[config.mk]
export PLATFORM = asap7
export DESIGN_NAME = addr_gen_flat
export DESIGN_NICKNAME = d
export VERILOG_FILES = /design/src/rtl/addr_gen_pkg.sv /design/src/rtl/addr_gen_if.sv /design/src/rtl/addr_gen_pc_counter.sv /design/src/rtl/addr_gen.sv /design/src/flat_wrapper.sv
export SDC_FILE = /design/constraint.sdc
export NUM_CORES = 1
export LEC_CHECK = 0
export ABC_CLOCK_PERIOD_IN_PS = 550
export BUFFER_PORTS_ARGS = -buffer_cell BUFx4_ASAP7_75t_R
export CORE_UTILIZATION = 36
export CORNER = WC
export CTS_BUF_LIST = BUFx8_ASAP7_75t_R BUFx16f_ASAP7_75t_R
export DETAILED_ROUTE_END_ITERATION = 8
export HOLD_SLACK_MARGIN = 6.0
export PLACE_DENSITY_LB_ADDON = 0.12
export SYNTH_ARGS = -nofsm -noshare
export SYNTH_HDL_FRONTEND = slang
export SYNTH_SLANG_ARGS = --single-unit
[constraint.sdc]
# times in ps, capacitances in fF
create_clock -name clk -period 550 [get_ports clk]
set_input_delay 55 -clock clk [delete_from_list [all_inputs] [get_ports clk]]
set_output_delay 55 -clock clk [all_outputs]
set_load 1 [all_outputs]
[src/rtl/addr_gen_pkg.sv]
// Shared definitions for addr_gen: state bit positions, reset PC default,
// decoded-state and address-mux select encodings, and the priority state decoder.
package addr_gen_pkg;

    localparam logic [15:0] DEFAULT_RESET_PC = 16'hFFFC;

    localparam int N_ST  = 6;
    localparam int B_SOP = 0;
    localparam int B_SLO = 1;
    localparam int B_SIN = 2;
    localparam int B_SHI = 3;
    localparam int B_SCO = 4;
    localparam int B_SLR = 5;

    typedef enum logic [2:0] {
        ST_NONE, ST_S0, ST_SOP, ST_SLO, ST_SIN, ST_SHI, ST_SCO, ST_SLR
    } state_e;

    typedef enum logic [2:0] {
        SEL_PC, SEL_PTR, SEL_PTR_HI, SEL_SCO, SEL_EA
    } addr_sel_e;

    // Several state bits high at once resolve to SOP, then SLR, SCO, SHI, SIN, SLO.
    function automatic state_e decode_state(input logic s0, input logic [N_ST-1:0] st);
        state_e r;
        if (st[B_SOP])      r = ST_SOP;
        else if (st[B_SLR]) r = ST_SLR;
        else if (st[B_SCO]) r = ST_SCO;
        else if (st[B_SHI]) r = ST_SHI;
        else if (st[B_SIN]) r = ST_SIN;
        else if (st[B_SLO]) r = ST_SLO;
        else if (s0)        r = ST_S0;
        else                r = ST_NONE;
        return r;
    endfunction

endpackage

[src/rtl/addr_gen_if.sv]
// Bus between the sequencing FSM (master) and addr_gen (slave).
interface addr_gen_if;
    import addr_gen_pkg::*;

    logic            s0;
    logic [N_ST-1:0] st;
    logic            imm;
    logic [7:0]      din;
    logic [7:0]      idx;
    logic [15:0]     addr;
    logic            ci;
    logic            sync;

    modport master (output s0, st, imm, din, idx, input addr, ci, sync);
    modport slave  (input s0, st, imm, din, idx, output addr, ci, sync);
endinterface

[src/rtl/addr_gen_pc_counter.sv]
// 16-bit program counter: async reset to RESET_PC, increments when enabled, wraps silently.
module addr_gen_pc_counter #(
    parameter logic [15:0] RESET_PC = 16'hFFFC
) (
    input  logic        clk,
    input  logic        rst,
    input  logic        i_inc,
    output logic [15:0] o_pc
);

    logic [15:0] r_pc;

    // PC register
    always_ff @(posedge clk or posedge rst) begin
        if (rst)        r_pc <= RESET_PC;
        else if (i_inc) r_pc <= r_pc + 16'h0001;
        else            r_pc <= r_pc;
    end

    assign o_pc = r_pc;

endmodule

[src/rtl/addr_gen.sv]
// Address generator: drives the address bus per state, owns the PC, latches operands.
// Optional macro NMOS_ZP_WRAP_EN keeps the indirect pointer high-byte fetch inside page 0.
module addr_gen
    import addr_gen_pkg::*;
#(
    parameter logic [15:0] RESET_PC = DEFAULT_RESET_PC
) (
    input  logic         clk,
    input  logic         rst,
    addr_gen_if.slave    bus
);

    logic [7:0]  r_lo, r_hi, r_ptr;
    logic        r_ind_f, r_imm_f, r_zp_f, r_co_q;

    state_e      w_state;
    addr_sel_e   w_sel;
    logic [8:0]  w_sum;
    logic [15:0] w_pc, w_ptr_hi_addr, w_ea;
    logic        w_pc_inc;

    assign w_state = decode_state(bus.s0, bus.st);
    assign w_sum   = {1'b0, r_lo} + {1'b0, bus.idx};
    // Zero-page path never carries into the high byte.
    assign w_ea    = r_zp_f ? {8'h00, w_sum[7:0]}
                            : {r_hi + {7'h00, r_co_q}, w_sum[7:0]};

`ifdef NMOS_ZP_WRAP_EN
    assign w_ptr_hi_addr = {8'h00, r_ptr + 8'h01};
`else
    assign w_ptr_hi_addr = {8'h00, r_ptr} + 16'h0001;
`endif

    assign bus.ci   = (w_state == ST_SHI) ? w_sum[8] : 1'b0;
    assign bus.sync = bus.st[B_SOP];

    addr_gen_pc_counter #(.RESET_PC(RESET_PC)) u_pc (
        .clk   (clk),
        .rst   (rst),
        .i_inc (w_pc_inc),
        .o_pc  (w_pc)
    );

    // PC increment enable per state
    always_comb begin
        w_pc_inc = 1'b0;
        case (w_state)
            ST_SOP:  w_pc_inc = 1'b1;
            ST_SLO:  w_pc_inc = 1'b1;
            ST_SHI:  w_pc_inc = ~r_ind_f;
            ST_SLR:  w_pc_inc = r_imm_f;
            default: w_pc_inc = 1'b0;
        endcase
    end

    // Address source select per state
    always_comb begin
        w_sel = SEL_PC;
        case (w_state)
            ST_SIN:  w_sel = SEL_PTR;
            ST_SHI:  w_sel = r_ind_f ? SEL_PTR_HI : SEL_PC;
            ST_SCO:  w_sel = SEL_SCO;
            ST_SLR:  w_sel = r_imm_f ? SEL_PC : SEL_EA;
            default: w_sel = SEL_PC;
        endcase
    end

    // Address bus mux
    always_comb begin
        bus.addr = w_pc;
        case (w_sel)
            SEL_PTR:    bus.addr = {8'h00, r_ptr};
            SEL_PTR_HI: bus.addr = w_ptr_hi_addr;
            SEL_SCO:    bus.addr = {r_hi, w_sum[7:0]};
            SEL_EA:     bus.addr = w_ea;
            default:    bus.addr = w_pc;
        endcase
    end

    // Operand bytes and mode flags
    always_ff @(posedge clk or posedge rst) begin
        if (rst) begin
            r_lo    <= 8'h00;
            r_hi    <= 8'h00;
            r_ptr   <= 8'h00;
            r_ind_f <= 1'b0;
            r_imm_f <= 1'b0;
            r_zp_f  <= 1'b0;
            r_co_q  <= 1'b0;
        end else begin
            case (w_state)
                ST_SOP: begin
                    r_imm_f <= bus.imm;
                    r_ind_f <= 1'b0;
                    r_zp_f  <= 1'b1;
                end
                ST_SLO: begin
                    r_lo  <= bus.din;
                    r_ptr <= bus.din;
                end
                ST_SIN: begin
                    r_lo    <= bus.din;
                    r_ind_f <= 1'b1;
                end
                ST_SHI: begin
                    r_hi   <= bus.din;
                    r_zp_f <= 1'b0;
                    r_co_q <= bus.ci;
                end
                ST_SLR: begin
                    r_imm_f <= 1'b0;
                    r_ind_f <= 1'b0;
                    r_co_q  <= 1'b0;
                end
                default: begin
                    r_lo <= r_lo;
                end
            endcase
        end
    end

endmodule

[src/flat_wrapper.sv]
// flat-port wrapper written by rule: the top's interface ports become plain ports
module addr_gen_flat import addr_gen_pkg::*;
#(
    parameter logic [15:0] RESET_PC = DEFAULT_RESET_PC
)
  (clk, rst, bus_s0, bus_st, bus_imm, bus_din, bus_idx, bus_addr, bus_ci, bus_sync);
  addr_gen_if bus_i ();
  input  logic clk;
  input  logic rst;
  input wire logic [$bits(bus_i.s0)-1:0] bus_s0;
  input wire logic [$bits(bus_i.st)-1:0] bus_st;
  input wire logic [$bits(bus_i.imm)-1:0] bus_imm;
  input wire logic [$bits(bus_i.din)-1:0] bus_din;
  input wire logic [$bits(bus_i.idx)-1:0] bus_idx;
  output wire logic [$bits(bus_i.addr)-1:0] bus_addr;
  output wire logic [$bits(bus_i.ci)-1:0] bus_ci;
  output wire logic [$bits(bus_i.sync)-1:0] bus_sync;
  assign bus_i.s0 = bus_s0;
  assign bus_i.st = bus_st;
  assign bus_i.imm = bus_imm;
  assign bus_i.din = bus_din;
  assign bus_i.idx = bus_idx;
  assign bus_addr = bus_i.addr;
  assign bus_ci = bus_i.ci;
  assign bus_sync = bus_i.sync;
  addr_gen #(.RESET_PC(RESET_PC)) u_core (.clk(clk), .rst(rst), .bus(bus_i));
endmodule
======== Word-level counts from Yosys, hierarchy flattened ========
Index checks and enable logic that the tools add are counted.
word-level totals
  flip-flop bits (word level) ............. 44
  latch bits .............................. 0
  output and inout port bits .............. 18
  logic and storage cells ................. 48
  memories kept ........................... 0
  memory bits (writable) .................. 0
  bits of input ports ..................... 26
  memory bits (read-only) ................. 0
cells by class
  multiplexer cells ....................... 18
  shifts and indexed selects .............. 0
  equal/unequal tests ..................... 10
  divide/modulo/power cells ............... 0
  reduce and logical (&&, ||, !) cells .... 7
  bitwise logic cells ..................... 1
  $mul .................................... 0
  add/sub/neg operators ................... 4
  $lt $le $gt $ge ......................... 0
operator list
  kind                                                 number
  case mux 16 bit (4 select lines)                     1
  2-to-1 mux 3 bit                                     7
  adder 16 x 1 -> 16 bit, second input constant        1
  2-to-1 mux 16 bit                                    1
  equality test 3 bit, second input constant           5
  equality test 3 x 2 -> 1 bit, second input constant  4
  case mux 3 bit (4 select lines)                      1
  adder 8 x 1 -> 9 bit, second input constant          1
  adder 8 x 8 -> 9 bit                                 1
  adder 8 x 1 -> 8 bit                                 1
  case mux 1 bit (2 select lines)                      4
  nonzero test 2 bit                                   4
  OR reduction 2 bit                                   3
  equality test 3 x 1 -> 1 bit, second input constant  1
  case mux 1 bit (3 select lines)                      1
  2-to-1 mux 1 bit                                     2
  2-to-1 mux 2 bit                                     1
  inverter 1 bit                                       1

======== Logic depth before layout (Yosys ltp) ========
Gate-level depths: netlist (run 1).
  depth in word-level cells ............... 11
  mapped depth ............................ 10
  depth with buffers taken out ............ 10

======== Hierarchy ========
From an unflattened synthesis (run 1), not the netlist that was laid out.
unflattened totals
  cell total of the unflattened synthesis .. 337
  area total of the unflattened synthesis .. 45.008 µm²
modules (own cells, without submodules)
  module               area each (µm²)  cells each  sequential area each (µm²)  times used
  addr_gen             33.753           267         10.614                      1
  addr_gen_pc_counter  11.256           70          6.065                       1

======== Worst setup path after synthesis (run 1) ========
No wires, ideal clock.
  path type ............................... register -> output
  from .................................... register u_core.r_lo[0]
  to ...................................... output bus_addr[5]
  cell stages (with the launch flop) ...... 10
  buffers on the path ..................... 0
  slack ................................... 46.3 ps
  required time ........................... 495.0 ps
  arrival time ............................ 448.7 ps
  cells stage by stage .................... DFFASRHQNx1 > INVx1 > AND2x2 > FAx1 > AO21x1 > AO22x1 > FAx1 > XNOR2x2 > AO32x1 > OR3x1
on the way
  cells in the longest elaborated chain, start to end .. 3
RTL lines
  what                                  line                text
  from (decl)                           addr_gen.sv:13      logic [7:0] r_lo, r_hi, r_ptr;
  from (signal assigned)                addr_gen.sv:98      r_lo <= bus.din;
  from (signal assigned)                addr_gen.sv:102     r_lo <= bus.din;
  from (signal assigned)                addr_gen.sv:116     r_lo <= r_lo;
  adder 8 x 8 -> 9 bit (*)              addr_gen.sv:23      assign w_sum = {1'b0, r_lo} + {1'b0, bus.idx};
  2-to-1 mux 16 bit                     addr_gen.sv:25      assign w_ea = r_zp_f ? {8'h00, w_sum[7:0]}
  case mux 16 bit (4 select lines) (*)  addr_gen.sv:71      case (w_sel)
  to (decl)                             flat_wrapper.sv:15  output wire logic [$bits(bus_i.addr)-1:0] bus_addr;
Every way passes the cells marked *; elsewhere a longest branch is shown, timed or not.

======== Final worst setup path (run 1) ========
  from .................................... register u_core.r_lo[0]
  to ...................................... output bus_addr[3]
Same word-level chain as after synthesis.

==> reports/metrics.csv, run 1 <==
metric;value;unit
status;finished with violations;
violations;setup timing;
path_cells;INVx1 -> AND2x2 -> FAx1 -> INVx1 -> FAx1 -> XNOR2x2 -> XNOR2x2 -> AO32x1 -> AO221x1 -> BUFx4f;
layout_common_cells;DFFASRHQNx1 (44), TIEHIx1 (44), INVx1 (33), BUFx4 (33);
die_h;12.9;um
criticalPathCategory;flop to output pin;
setup_viol;3;
routedWlPerCell;1.93;um
initialDrtViolationCount;51;
syn_inst;303;
area_growth;25.9;%
ant_nets;0;
relSlewSlack;34.7;%
layout-drive-gt1-share;39.8;%
place_congestion;0.518;
grt_use_total;7.09;%
rsz0062_at_grt;true;
min_path_type;input pin to flop;
m4_usage;1.83;%
ys_seq_area_share;38.9;%
pre_cts_slack;-8.12;ps
cellLeakagePower;521;nW
worst_path_max_delay_cell;DFFASRHQNx1;
synth-seq-cells;44;
end_kind;output pin;
max_clock_freq;1610;MHz
crit_start;u_core.r_lo[0];
reg2reg_depth;6;
busiest_layer;M2;
yosys_warnings;1;
comb_power_share;44.5;%
required;495;ps
vias_per_cell;6.59;
p_seq_share;36.7;%
powerDensity;5470;mW/mm^2
dieArea;167;sq um
grt_overflow;0;
grtUsagem2;16.8;%
yosysTopAreaCell;DFFASRHQNx1;
synth_top_area_share;38.9;%
worst_slack;-69.6;ps
maxSlewViolCount;0;
clock_latency;69;ps
final_area;53.9;sq um
worst_clock_skew;3.00;ps
async_flop_share;100;%
synth_cell_type_count;35;
rows;40;
fp.dieW;12.9;um
worst_pin_slew;209;ps
syn_area;42.8;sq um
ctsHoldBuffers;0;
start_kind;flop;
hpwl;732;um
max-vdd-ir-drop;0.00308;V
cts-buffers-inserted;5;
cts_root_buf;BUFx8;
cts_tree;built;
r2r_start;u_core.r_ind_f;
diodes;0;
p_int;197;uW
synth_area_per_cell;0.141;sq um
coreArea;117;sq um
drt_pre_antenna_iters;4;
start_util;36.5;%
grt_pass1_vias;3006;
placed_area;52.0;sq um
cpPeakStageDelay;82;ps
crit_fanout;2;
worstHoldStart;bus_imm;
io_pins;44;
fin_util;46.0;%
maxCapViolCount;0;
drc;0;
clkPwrFrac;18.9;%
port_buffers;42;
clock_sinks;44;
holdPathStages;2;
route.final.wire_length;950;um
ys_top_cells_by_area;DFFASRHQNx1 (39%), OA21x2 (6.7%), NAND2x1 (5.3%);
dr_total_vias;3242;
grt_util_m3;14.4;%
period_needed;620;ps
nets;440;
grt_pass1_wl;1.50;mm
ys.flop_type;DFFASRHQNx1;
clock_path_buffers;2;
finalCritPeriodShare;113;%
worstPathArrival;565;ps
grt_start_max_net_pins;26;
cts_htree_levels;2;
path_clk_slew;26;ps
p_sw;96.9;uW
hold_viol;0;
swShare;32.8;%
-- flip-flops by register name, indices dropped and copies added, names as in the netlist --
register / count
u_core.r_imm_f: 1
u_core.u_pc.o_pc: 16
u_core.r_hi: 8
u_core.r_zp_f: 1
u_core.r_co_q: 1
u_core.r_lo: 8
u_core.r_ind_f: 1
u_core.r_ptr: 8
-- area by class of cell --
class / count / area, sq um
clock buffer: 6 / 1.05
clock inverter: 2 / 0.117
fill: 637 / 63.3
inverter: 34 / 1.50
multi-input combinational: 211 / 23.8
sequential: 44 / 16.7
tap: 80 / 2.33
tie: 44 / 1.92
timing repair buffer: 71 / 6.55
-- cells in the mapped netlist (4+ instances only) --
library cell and n:
OR2x2 8, NOR2x1 12, XNOR2x2 12, AND3x1 5, OR4x1 6, AO221x1 6
AO21x1 17, DFFASRHQNx1 44, AO32x1 4, INVx1 34, BUFx2 11, NAND2x1 26
OR5x1 6, OA21x2 28, AND2x2 6, MAJx2 4, XOR2x2 11, OAI21x1 13
AOI21x1 7, OR3x1 17
-- kinds of logic after synthesis --
logic type                 synth area share, %
and+or+nand+nor                           19.3
buffers and inverters                     5.82
other                                    0.102
xor gates and xnor gates                  8.61
adders and majority gates                 2.65
DFF                                       38.9
AOI/OAI and AO/OA                         24.6
-- stage by stage --
stage / std cells / hold WS [ps] / setup TNS [ps] / total power, mW
2_1_floorplan: 346 / 65.6 / 0 / 0.203
6_report: 492 / 30.6 / -196 / 0.295
3_3_place_gp: 478 / 107 / -3.46 / 0.238
4_1_cts: 490 / 30.2 / -209 / 0.297
5_1_grt: 492 / 29.0 / -294 / 0.307
3_5_place_dp: 478 / 108 / -13.8 / 0.238
-- per-layer routing --
metal / up-vias / wire length (um)
M7: - / 0
M1: 1226 / -
M3: 137 / 465
M5: 0 / 28
M4: 31 / 59
M2: 1848 / 396
M6: 0 / 0
-- what timing repair did --
item | 4_1_cts | 5_1_grt
setup endpoints to repair | 10 | 9
gates resized for setup | 11 | 2
pin swaps | 12 | 9
setup buffers | 4 | 2
-- worst paths after layout --
check | to | slack [ps]
min reg2reg | u_core.u_pc.o_pc[15] | 109
max | bus_addr[3] | -70
max in group asynchronous | u_core.r_lo[1] | 358
min | u_core.r_imm_f | 31
min in group asynchronous | u_core.r_lo[6] | 47
max reg2reg | u_core.u_pc.o_pc[15] | 76
-- critical path: cells and delay by family (launching register included) --
family,cells,cell delay (ps)
AOI/OAI and AO/OA,2,95
DFF,1,82
xor gates and xnor gates,2,104
and+or+nand+nor,1,37
adders and majority gates,2,94
buffers and inverters,3,82
-- power by group through the flow --
stage | combinational (mW) | sequential (mW) | clock [mW]
after global placement | 0.128 | 0.110 | 0
after detailed placement | 0.129 | 0.110 | 0
after floorplan | 0.0912 | 0.111 | 0
after global routing | 0.138 | 0.110 | 0.0588
final | 0.131 | 0.108 | 0.0556
after CTS | 0.132 | 0.108 | 0.0565
Power figures use the tool's default switching activity.
==> run 2, diff against run 1 <==
Settings changed: BUFFER_PORTS_ARGS -buffer_cell BUFx4_ASAP7_75t_R to -buffer_cell BUFx2_ASAP7_75t_R, CORE_MARGIN set to 1.5.
==> reports/metrics.csv, run 2 (synthesis gave the netlist of run 1 again) <==
metric;value;unit
grt_use_total;6.16;%
routedWlPerCell;2.00;um
clock_latency;70;ps
fin_util;45.7;%
fp.dieW;13.9;um
start_kind;flop;
final_common_cell;BUFx2;
grt_start_max_net_pins;25;
crit_fanout;2;
worstPathArrival;560;ps
vias_per_cell;6.60;
drt_pre_antenna_iters;3;
top_layer;M5;
fin_hold_ws;17.1;ps
io_pins;44;
coreArea;114;sq um
relSlewSlack;34.9;%
route.final.wire_length;978;um
cellLeakagePower;482;nW
hpwl;758;um
diodes;0;
drc;0;
max_clock_freq;1630;MHz
dr_total_vias;3222;
ant_nets;0;
worst_pin_slew;208;ps
powerDensity;5470;mW/mm^2
die_h;13.9;um
cts-buffers-inserted;5;
area_growth;22.0;%
largest_register_ffs;16;
start_util;37.5;%
criticalPathCategory;flop to output pin;
setup_viol;3;
rows;39;
grt_pass1_vias;2904;
max-vdd-ir-drop;0.00308;V
wl_m4;68;um
grt_overflow;0;
nets;438;
pre_cts_slack;3.81;ps
cts_htree_levels;2;
clock_path_buffers;2;
violations;setup timing;
ctsHoldBuffers;0;
layout_common_cells;BUFx2 (61), DFFASRHQNx1 (44), TIEHIx1 (44), INVx1 (34), OA21x2 (28);
hold_viol;0;
finalCritPeriodShare;112;%
grt_pass1_wl;1.53;mm
path_clk_slew;26;ps
initialDrtViolationCount;68;
rsz0062_at_grt;true;
layout-drive-gt1-share;39.0;%
wl_m2;406;um
place_congestion;0.512;
maxCapViolCount;0;
port_buffers;42;
dieArea;193;sq um
cts_tree;built;
worst_clock_skew;3.66;ps
period_needed;615;ps
end_kind;output pin;
wl_m3;470;um
status;finished with violations;
maxSlewViolCount;0;
worst_slack;-65.3;ps
required;495;ps
min_path_type;input pin to flop;
clock_sinks;44;
cts_root_buf;BUFx8;
-- run 2: report_power, final --
| group | internal (mW) | leakage [nW] | switching, mW |
|---|---|---|---|
| Combinational | 0.0724 | 354 | 0.0519 |
| Sequential | 0.0900 | 110 | 0.0186 |
| Clock | 0.0255 | 18.6 | 0.0266 |
-- run 2: timing repair --
item / in CTS / in global routing
resized for setup: 4 / 6
setup endpoints to repair: 5 / 9
setup buffers: 3 / 2
cloned: 0 / 0
pin swaps: 7 / 7
-- run 2: final timing paths --
check                                      from                    to  slack, ps  cells past startpoint
min in group asynchronous                   rst        u_core.r_lo[4]         36                      2
max in group asynchronous                   rst        u_core.r_hi[7]        358                      3
setup reg to reg                 u_core.r_ind_f  u_core.u_pc.o_pc[15]         60                      6
setup / recovery                 u_core.r_lo[0]           bus_addr[3]        -65                     10
hold reg to reg            u_core.u_pc.o_pc[15]  u_core.u_pc.o_pc[15]        108                      1
hold / removal                          bus_imm        u_core.r_imm_f         17                      2
-- run 2: critical path, cell delays in order (launching register included) --
cell and delay (ps):
DFFASRHQNx1 81, INVx1 17, AND2x2 36, FAx1 46, INVx1 33, FAx1 49
XNOR2x2 67, XNOR2x2 39, AO32x1 44, AO221x1 49, BUFx3 30
-- run 2: area by class of cell --
type / instances / area (sq um)
clock inverters: 3 / 0.175
fillers: 637 / 62.1
inverters: 34 / 1.50
flip-flops and latches: 44 / 16.7
multi-input cells: 211 / 23.7
clock buffers: 5 / 0.875
tie cells: 44 / 1.92
repair buffers: 69 / 5.15
well taps: 78 / 2.27
-- run 2: stage by stage --
| step | power (mW) | instance area, sq um | cells | TNS (ps) |
|---|---|---|---|---|
| after floorplan | 0.203 | 44.7 | 346 | 0 |
| final | 0.286 | 52.2 | 488 | -187 |
| after global placement | 0.231 | 50.7 | 475 | 0 |
| after detailed placement | 0.232 | 50.7 | 475 | 0 |
| after CTS | 0.285 | 52.0 | 486 | -188 |
| after global routing | 0.297 | 52.2 | 488 | -261 |
-- run 2: routing by layer --
layer | global-route usage, % | vias up
M4 | 1.79 | 31
M1 | - | 1223
M2 | 14.6 | 1835
M6 | 0 | 0
M5 | 1.63 | 0
M3 | 12.1 | 133
M7 | 0 | -
